`config.mk`:
```
export PLATFORM = asap7
export DESIGN_NAME = neuron_acc
export DESIGN_NICKNAME = d
export VERILOG_FILES = /design/src/rtl/neuron_pkg.sv /design/src/rtl/sign_ext.sv /design/src/rtl/neuron_acc.sv
export SDC_FILE = /design/constraint.sdc
export NUM_CORES = 1
export LEC_CHECK = 0
export BUFFER_PORTS_ARGS = -buffer_cell BUFx4_ASAP7_75t_R
export CAP_MARGIN = 30
export CORE_UTILIZATION = 43
export CORNER = TC
export CTS_BUF_LIST = BUFx4_ASAP7_75t_R
export DETAILED_ROUTE_END_ITERATION = 10
export GPL_ROUTABILITY_DRIVEN = 0
export PLACE_DENSITY = 0.7
export SETUP_SLACK_MARGIN = 10.0
export SLEW_MARGIN = 10
export SYNTH_ARGS = -nofsm -noshare
export SYNTH_HDL_FRONTEND = slang
export SYNTH_SLANG_ARGS = --single-unit
```
`constraint.sdc`:
```
# times in ps, capacitances in fF
create_clock -name clk -period 530 [get_ports clk]
set_clock_uncertainty 15 [all_clocks]
set_input_delay 0 -clock clk [delete_from_list [all_inputs] [get_ports clk]]
set_output_delay 0 -clock clk [all_outputs]
set_load 0.5 [all_outputs]
```
`src/rtl/neuron_pkg.sv`:
```
// Shared widths and accumulator type for the neuron datapath, so the MAC,
// accumulator and activation stages agree on operand sizes.
package neuron_pkg;

  localparam int unsigned DIN_W  = 20;
  localparam int unsigned B_W    = 8;
  localparam int unsigned DOUT_W = 22;

  typedef logic signed [DOUT_W-1:0] acc_t;

endpackage : neuron_pkg

```
`src/rtl/sign_ext.sv`:
```
// Two's-complement sign extension from IN_W to OUT_W bits (OUT_W >= IN_W).
module sign_ext #(
  parameter int unsigned IN_W  = 8,
  parameter int unsigned OUT_W = 22
) (
  input  logic [IN_W-1:0]  value,
  output logic [OUT_W-1:0] ext
);

  // A sized cast of a signed operand replicates the sign bit into the new MSBs.
  assign ext = OUT_W'($signed(value));

endmodule : sign_ext

```
`src/rtl/neuron_acc.sv`:
```
// Signed running-sum accumulator for one neuron: the bias is preloaded during
// reset, and one partial sum is added per clock, wrapping modulo 2^DOUT_W.
module neuron_acc
  import neuron_pkg::*;
#(
  parameter int unsigned DIN_W  = neuron_pkg::DIN_W,
  parameter int unsigned B_W    = neuron_pkg::B_W,
  parameter int unsigned DOUT_W = neuron_pkg::DOUT_W
) (
  input  logic [DIN_W-1:0]  din,
  input  logic [B_W-1:0]    b,
  input  logic              clk,
  input  logic              rst,
  output logic [DOUT_W-1:0] dout
);

  if (DOUT_W < DIN_W) begin : g_chk_din
    $error("neuron_acc: DOUT_W must be >= DIN_W");
  end
  if (DOUT_W < B_W) begin : g_chk_b
    $error("neuron_acc: DOUT_W must be >= B_W");
  end

  logic [DOUT_W-1:0] b_ext;
  logic [DOUT_W-1:0] din_ext;
  logic [DOUT_W-1:0] acc_q;

  sign_ext #(.IN_W(B_W), .OUT_W(DOUT_W)) u_ext_b (
    .value (b),
    .ext   (b_ext)
  );

  sign_ext #(.IN_W(DIN_W), .OUT_W(DOUT_W)) u_ext_din (
    .value (din),
    .ext   (din_ext)
  );

  // Reset reloads the bias; otherwise add every cycle with natural wraparound.
  always_ff @(posedge clk) begin
    if (rst) begin
      acc_q <= b_ext;
    end else begin
      acc_q <= acc_q + din_ext;
    end
  end

  assign dout = acc_q;

endmodule : neuron_acc

```
**Yosys cells after proc, flatten, opt, wreduce, memory -nomap -nowiden**

Cells that the tools add are included.

- Register bits after elaboration: 22
- Latch bits: 0
- Memory bits (writable): 0
- Memory bits (read-only): 0
- Word-level logic and storage cells: 3
- Memories kept: 0

- $add $sub $neg: 1
- Multiply operators: 0
- Divide/modulo/power cells: 0
- Magnitude comparators: 0
- Equal/unequal tests: 0
- Shift operators: 0
- Multiplexer cells: 1
- Bitwise logic cells: 0
- Reduce and logical (&&, ||, !) cells: 0

Operators by type and width:

| kind | number |
|---|---|
| adder 22 bit | 1 |
| two-way mux 22 bit | 1 |

**Logic depth before layout (Yosys ltp)**

Gate-level depths: netlist of run 1.

- Word-level depth: 2
- Depth in mapped cells: 9
- Depth with buffers taken out: 9

**Hierarchy**

Synthesis of run 1 repeated with hierarchy kept, for this count alone.

- Cell total of the unflattened synthesis: 344
- Area, all modules: 39.949 um^2

By module, submodules not included:

| module | instances | cells each | area an instance (um^2) | seq. area each (um^2) |
|---|---|---|---|---|
| neuron_acc | 1 | 300 | 36.742 | 6.415 |
| sign_ext | 2 | 22 | 1.604 | 0.000 |

**Worst setup path after synthesis of run 1**

Ideal clock, no wire load.

- Kind: register to register
- From: register acc_q[0] (netlist: dout[0])
- To: register acc_q[16] (netlist: dout[16])
- Library setup time: 6.4 ps
- Data arrival time: 312.3 ps
- Setup slack: 196.3 ps
- Cell stages (with the launch flop): 10
- Clock period less this slack: 333.7 ps
- Cell sequence: DFFHQNx1 > INVx1 > AND2x2 > FAx1 > MAJx2 > MAJx2 > OA211x2 > OA21x2 > OA211x2 > AO221x1

- Longest elaborated chain between the ends: 2

RTL lines:

| item | line | RTL |
|---|---|---|
| start, declared | neuron_acc.sv:26 | `logic [DOUT_W-1:0] acc_q;` |
| start signal, assigned | neuron_acc.sv:41 | `acc_q <= b_ext;` |
| start signal, assigned | neuron_acc.sv:43 | `acc_q <= acc_q + din_ext;` |
| adder 22 bit | neuron_acc.sv:43 |  |
| two-way mux 22 bit | neuron_acc.sv:40 | `if (rst) begin` |

Every way passes these cells.

**Final worst setup path of run 1**

Ends and elaborated chain as after synthesis.

==> results of run 1 <==
metrics by stage:
stage	utilization [%]	power, µW	cells
5_1_grt	54.2	438	456
3_3_place_gp	51.6	390	427
4_1_cts	54.2	422	456
3_5_place_dp	51.6	391	427
6_report	54.2	421	456
2_1_floorplan	-	335	315
critical path: cells and delay by family (launching register included):
family,cells,cell delay (ps)
compound gates,4,133
fa+ha+maj,3,94
buf+inv,2,41
flops,1,58
simple gates,1,26
cells by family after synthesis:
logic type	share of synthesized area, %
and+or+nand+nor	25.0
buffers and inverters	7.31
adders and majority gates	5.86
DFF	17.3
AOI/OAI and AO/OA	28.5
xor gates and xnor gates	16.1
path summary, 6_finish.rpt:
check        startpoint  endpoint  slack, ps  depth (start not counted)
min reg2reg     dout[0]   dout[0]         88                          3
min              din[0]   dout[0]          1                          4
max             dout[0]  dout[16]        160                         10
max reg2reg     dout[0]  dout[16]        160                         10
power groups by stage:
| stage | logic [µW] | registers [µW] | clock network (µW) |
|---|---|---|---|
| floorplan | 235 | 100 | 0 |
| global placement | 284 | 106 | 0 |
| detailed placement | 285 | 106 | 0 |
| CTS | 292 | 104 | 27.1 |
| global route | 304 | 105 | 28.2 |
| finish | 291 | 104 | 26.5 |
timing repair:
item	in CTS	in global routing
hold buffers	26	0
hold endpoints to repair	21	0
endpoints found under the setup margin	0	0
metal layers:
| layer | vias to the layer above | wire, µm | GRT usage (%) |
|---|---|---|---|
| M7 | - | 0 | 0 |
| M2 | 1585 | 316 | 17.7 |
| M5 | 0 | 22 | 1.78 |
| M3 | 126 | 360 | 14.6 |
| M1 | 1213 | - | - |
| M6 | 0 | 0 | 0 |
| M4 | 29 | 57 | 1.87 |
cell usage in the layout, fill, tap and decap left out, types with 9 or more instances in the layout:
cell,count
OA21x2_ASAP7_75t_R,11
NAND2x1_ASAP7_75t_R,32
BUFx4_ASAP7_75t_R,54
AND2x2_ASAP7_75t_R,27
AO21x1_ASAP7_75t_R,26
MAJx2_ASAP7_75t_R,15
BUFx2_ASAP7_75t_R,26
OR3x1_ASAP7_75t_R,10
INVx1_ASAP7_75t_R,46
XNOR2x2_ASAP7_75t_R,28
AND3x1_ASAP7_75t_R,9
DFFHQNx1_ASAP7_75t_R,22
cell type report:
type                            count  area (µm²)  area share, %
Tap cell                           68        1.98           4.31
Clock buffer                        3       0.306          0.666
Multi-Input combinational cell    237        28.0           60.9
Sequential cell                    22        6.42           14.0
Inverter                           49        2.19           4.76
Timing Repair Buffer               77        7.10           15.5
==> Implementation_results.wiki, run 1 <==
{| class="wikitable"
! Metric !! Value
|-
| Run status || finished clean
|-
| Total global routing overflow || 0
|-
| Via total after detailed routing || 2953
|-
| Critical path endpoint category || register
|-
| Pin count of the biggest net entering global routing || 25
|-
| Worst path cell trace || INVx1 -> AND2x2 -> FAx1 -> MAJx2 -> MAJx2 -> OA211x2 -> OA21x2 -> OA211x2 -> AO221x1 -> BUFx2
|-
| Leading cell types by count after synthesis || INVx1_ASAP7_75t_R, NAND2x1_ASAP7_75t_R, XNOR2x2_ASAP7_75t_R
|-
| Cell with the most instances after synthesis || INVx1_ASAP7_75t_R
|-
| Maximum clock frequency || 2700 MHz
|-
| Synthesized area || 37.1 µm²
|-
| Total of warnings raised by yosys || 1
|-
| Switching power total || 170 µW
|-
| Clock-pin transition on the worst setup and hold timing paths || 26 ps
|-
| IR Drop Worst-Case VDD || 0.00215 V
|-
| Static Leakage || approximately 0.035 µW
|-
| Final-layout fill cell count || ~490
|-
| Type of the tightest min-delay check || input pin to register
|-
| Cell types occupying the most area after synthesis || DFFHQNx1_ASAP7_75t_R, XNOR2x2_ASAP7_75t_R, NAND2x1_ASAP7_75t_R
|-
| Async S/R FF share, synth || 0%
|-
| Worst Setup Slack post-DPL || approximately 180 ps
|-
| Layout Nets || 421
|-
| Combinational power share || between 60% and 70%
|-
| Worst setup SP type || register
|-
| Clock network power share || roughly 6.3%
|-
| Post-route design area || 46.0 µm²
|-
| Top-level I/O count || 52
|-
| Die width || 11.3 µm
|-
| Post-synth top flop || DFFHQNx1_ASAP7_75t_R
|-
| Final Hold Vio Count || 0
|-
| Worst hold slack after final layout || roughly 1.1 ps
|-
| Final worst path period need || 370 ps
|-
| Unrepaired setup endpoints after global routing || false
|-
| Register share of total power || 24.6%
|-
| Number of sinks on the clock net || 22
|-
| Area of the die || roughly 130 µm²
|-
| Peak fanout along the critical path || 4
|-
| Internal Power || roughly 250 µW
|-
| Sequential cell area fraction in the yosys report || roughly 17%
|-
| CTS tree || done
|-
| Top-area cell type share of the netlist area || 17.3%
|-
| Count of final max-slew check failures || 0
|-
| Floorplan die height || 11.3 µm
|-
| Number of placement rows || 34
|-
| Max-cap viol count || 0
|-
| Ratio of routed vias to standard cells || 6.48
|-
| Number of global-route vias before repair || 2827
|-
| Fraction of final layout cells sized beyond drive strength 1 || 50.3%
|-
| Latest clock arrival within the worst-skew pair || 54 ps
|-
| Synth Instances || 315
|-
| Count of state elements after synthesis || 22
|-
| Number of different library cells in the post-synthesis netlist || 38
|-
| Antenna Diode Count || 0
|-
| Critical Path RT || 567 ps
|-
| Delay of the slowest cell on the worst path || 58 ps
|-
| Detailed-route DRC error count || 0
|-
| Part of the cycle the worst path needs || approximately 70%
|-
| CP arrival || 407 ps
|-
| Synthesized area per cell || 0.118 µm²
|-
| Library cell contributing the largest single delay on the critical path || DFFHQNx1_ASAP7_75t_R
|-
| Post-route setup slack || 160 ps
|-
| Actual transition at the worst max-transition pin || 169 ps
|-
| Quantity of I/O buffers inserted on ports || 51
|-
| Relative slew slack || 47.3%
|-
| Total wire length after detailed routing || 757 µm
|-
| All-layer global routing usage || between 7 and 8%
|-
| Half-perimeter wire length after placement || 603 µm
|-
| Clock tree root driver cell || BUFx4_ASAP7_75t_R
|-
| Final setup violation count || 0
|-
| Number of resized instances in the post-cts repair step || 0
|-
| TritonCTS buffer count || 3
|-
| 1st-pass router iterations || 5
|-
| Initial core utilization || 43.8%
|-
| Post-detailed-route wirelength per cell || 1.66 µm
|-
| Placeable core area || approximately 85 µm²
|-
| First-pass GRT wire length || around 1.2 mm
|-
| Count of antenna-violating nets left after detailed routing || 0
|-
| Switching part of the total power || 40.4%
|-
| Area grow syn2layout || 23.9%
|-
| Bufs on Longest Clock Path || 2
|-
| Cell area after placement || 43.8 µm²
|-
| Crit Path Class || register to register
|-
| Setup Total Neg Slack || 0 ps
|-
| Largest area contributor in the netlist || DFFHQNx1_ASAP7_75t_R
|-
| Cell area power density || 9170 nW/µm²
|-
| Post-synthesis net count || 346
|-
| Number of DRC markers after the initial detailed-route iteration || between 80 and 90
|-
| Number of flip-flops in the largest register || 22
|-
| Post-CTS setup buffers || 0
|-
| Deepest level of the CTS H-tree || 1
|}
No activity file was read; power rests on OpenSTA's default activity.
==> inputs of run 2 (changes only) <==
clock period = 365 ps   (was 530 ps; I/O delays follow)
==> Implementation_results.wiki, run 2 (synthesized netlist as in run 1, its figures left out) <==
{| class="wikitable"
! Metric !! Value
|-
| Run status || finished clean (unchanged)
|-
| Kind of cell with the highest combined delay on the critical path || compound AO/OA/AOI/OAI gates (unchanged)
|-
| Post-detailed-route wirelength per cell || 1.63 µm (was 1.66 µm)
|-
| Max-cap viol count || 0 (unchanged)
|-
| Peak fanout along the critical path || 4 (unchanged)
|-
| Worst path cell trace || INVx2 -> AND2x2 -> FAx1 -> MAJx2 -> MAJx2 -> OA211x2 -> OA21x2 -> OA211x2 -> AO221x1 (was INVx1 -> AND2x2 -> FAx1 -> MAJx2 -> MAJx2 -> OA211x2 -> OA21x2 -> OA211x2 -> AO221x1 -> BUFx2)
|-
| Number of DRC markers after the initial detailed-route iteration || 49 (was 86)
|-
| Final setup violation count || 0 (unchanged)
|-
| Static Leakage || 0.0359 µW (was 0.0353 µW)
|-
| Actual transition at the worst max-transition pin || 119 ps (was 169 ps)
|-
| 1st-pass router iterations || 3 (was 5)
|-
| Critical path endpoint category || register (unchanged)
|-
| IR Drop Worst-Case VDD || 0.00322 V (was 0.00215 V)
|-
| Detailed-route DRC error count || 0 (unchanged)
|-
| Half-perimeter wire length after placement || 613 µm (was 603 µm)
|-
| Worst Min Path Start || din[0] (unchanged)
|-
| Crit Path Class || register to register (unchanged)
|-
| Relative slew slack || 62.8% (was 47.3%)
|-
| Worst flop-to-flop path endpoint || dout[16] (unchanged)
|-
| Maximum clock frequency || 2910 MHz (was 2700 MHz)
|-
| Latest clock arrival within the worst-skew pair || 54 ps (about the same)
|-
| TritonCTS buffer count || 3 (unchanged)
|-
| Deepest level of the CTS H-tree || 1 (unchanged)
|-
| Total global routing overflow || 0 (unchanged)
|-
| Library cell contributing the largest single delay on the critical path || DFFHQNx1_ASAP7_75t_R (unchanged)
|-
| Quantity of I/O buffers inserted on ports || 51 (unchanged)
|-
| Antenna Diode Count || 0 (unchanged)
|-
| Count of antenna-violating nets left after detailed routing || 0 (unchanged)
|-
| Floorplan die height || 11.3 µm (unchanged)
|-
| Buffers plus inverters on the worst setup path || 1 (was 2)
|-
| Delay of the slowest cell on the worst path || 60 ps (was 58 ps)
|-
| Number of placement rows || 34 (unchanged)
|-
| Worst setup SP type || register (unchanged)
|-
| Area of the die || 127 µm² (unchanged)
|-
| First-pass GRT wire length || 1.24 mm (was 1.22 mm)
|-
| Number of sinks on the clock net || 22 (unchanged)
|-
| Via total after detailed routing || 2974 (was 2953)
|-
| Die width || 11.3 µm (unchanged)
|-
| Commonest non-fill, non-tap cell in the layout || BUFx4_ASAP7_75t_R (unchanged)
|-
| Critical Path RT || 402 ps (was 567 ps)
|-
| All-layer global routing usage || 7.47% (was 7.41%)
|-
| Final worst path period need || 344 ps (was 370 ps)
|-
| Count of final max-slew check failures || 0 (unchanged)
|-
| Type of the tightest min-delay check || input pin to register (unchanged)
|-
| Area grow syn2layout || 25.3% (was 23.9%)
|-
| Cell area power density || 13300 nW/µm² (was 9170 nW/µm²)
|-
| Highest-count cells in the layout ignoring fill and taps || BUFx4_ASAP7_75t_R, INVx1_ASAP7_75t_R, NAND2x1_ASAP7_75t_R (unchanged)
|-
| Ratio of routed vias to standard cells || 6.44 (was 6.48)
|-
| CTS tree || done (unchanged)
|-
| Layout Nets || 426 (was 421)
|-
| CP arrival || 382 ps (was 407 ps)
|-
| Worst R2R Path Depth || 9 (was 10)
|-
| Placeable core area || 84.8 µm² (unchanged)
|-
| Unrepaired setup endpoints after global routing || false (unchanged)
|-
| Setup Total Neg Slack || 0 ps (unchanged)
|-
| Bufs on Longest Clock Path || 2 (unchanged)
|-
| Number of global-route vias before repair || 2856 (was 2827)
|-
| Start point of the critical path || dout[0] (unchanged)
|-
| Final core utilization || 54.8% (was 54.2%)
|-
| Final Hold Vio Count || 0 (unchanged)
|-
| Total wire length after detailed routing || 755 µm (was 757 µm)
|-
| Part of the cycle the worst path needs || 94.3% (was 69.9%)
|-
| Top-level I/O count || 52 (unchanged)
|-
| Fraction of final layout cells sized beyond drive strength 1 || 51.3% (was 50.3%)
|-
| Initial core utilization || 43.8% (unchanged)
|-
| Clock-pin transition on the worst setup and hold timing paths || 26 ps (about the same)
|-
| Worst R2R Start || dout[0] (unchanged)
|-
| Number of flip-flops in the largest register || 22 (unchanged)
|-
| Clock tree root driver cell || BUFx4_ASAP7_75t_R (unchanged)
|-
| Min-Delay Path Depth || 4 (unchanged)
|-
| Hold Crit Endpoint || dout[0] (unchanged)
|-
| Pin count of the biggest net entering global routing || 25 (unchanged)
|-
| Flop-to-flop setup slack || 21 ps (was 160 ps)
|}
[run 2: changes by cell type in the layout (fill, tap and decap cells not counted)]
cell               delta
BUFx3_ASAP7_75t_R     +5
INVx1_ASAP7_75t_R     -1
INVx2_ASAP7_75t_R     +2
[run 2: how the worst max path moves through the flow]
stage,to,slack (ps),cells past startpoint
2_1_floorplan,dout[16],31,9
3_3_place_gp,dout[16],24,9
3_5_place_dp,dout[16],19,9
4_1_cts,dout[16],15,9
5_1_grt,dout[18],12,10
6_report,dout[16],21,9
[run 2: cell type report]
class	count	area (µm²)
clock buffer	3	0.306
clock inverter	1	0.0583
fill	511	38.3
inverter	49	2.20
multi-input combinational	237	28.0
sequential	22	6.42
tap	68	1.98
timing repair buffer	82	7.54
[run 2: routing by layer]
metal	routed length [µm]	vias up	track usage, %
M1	-	1223	-
M2	304	1568	17.6
M3	356	154	14.9
M4	70	29	1.91
M5	23	0	1.68
M6	0	0	0
M7	0	-	0
[run 2: what timing repair did]
item	CTS	global route
hold buffers	26	0
resized for setup	0	1
setup buffers	0	2
endpoints found under the setup margin	0	3
hold endpoints to repair	21	0
[run 2: worst min-delay path, stage by stage]
cell and delay (ps):
BUFx4_ASAP7_75t_R 24, XNOR2x2_ASAP7_75t_R 26, AO21x1_ASAP7_75t_R 19, BUFx2_ASAP7_75t_R 18
[run 2: metrics by stage]
stage | hold WS [ps] | instance area, µm² | cells | setup WS (ps) | total power (µW)
floorplan | -7.55 | 37.1 | 315 | 31.3 | 486
global placement | 17.1 | 44.0 | 430 | 24.2 | 569
CTS | 0.477 | 46.3 | 460 | 15.2 | 620
detailed placement | 17.1 | 44.0 | 430 | 18.8 | 572
finish | 1.05 | 46.5 | 462 | 20.9 | 620
global route | 2.08 | 46.5 | 462 | 12.2 | 644
[run 2: power breakdown]
part	internal, µW	switching (µW)
clock	15.7	25.1
sequential	112	35.0
combinational	242	190
total	370	250
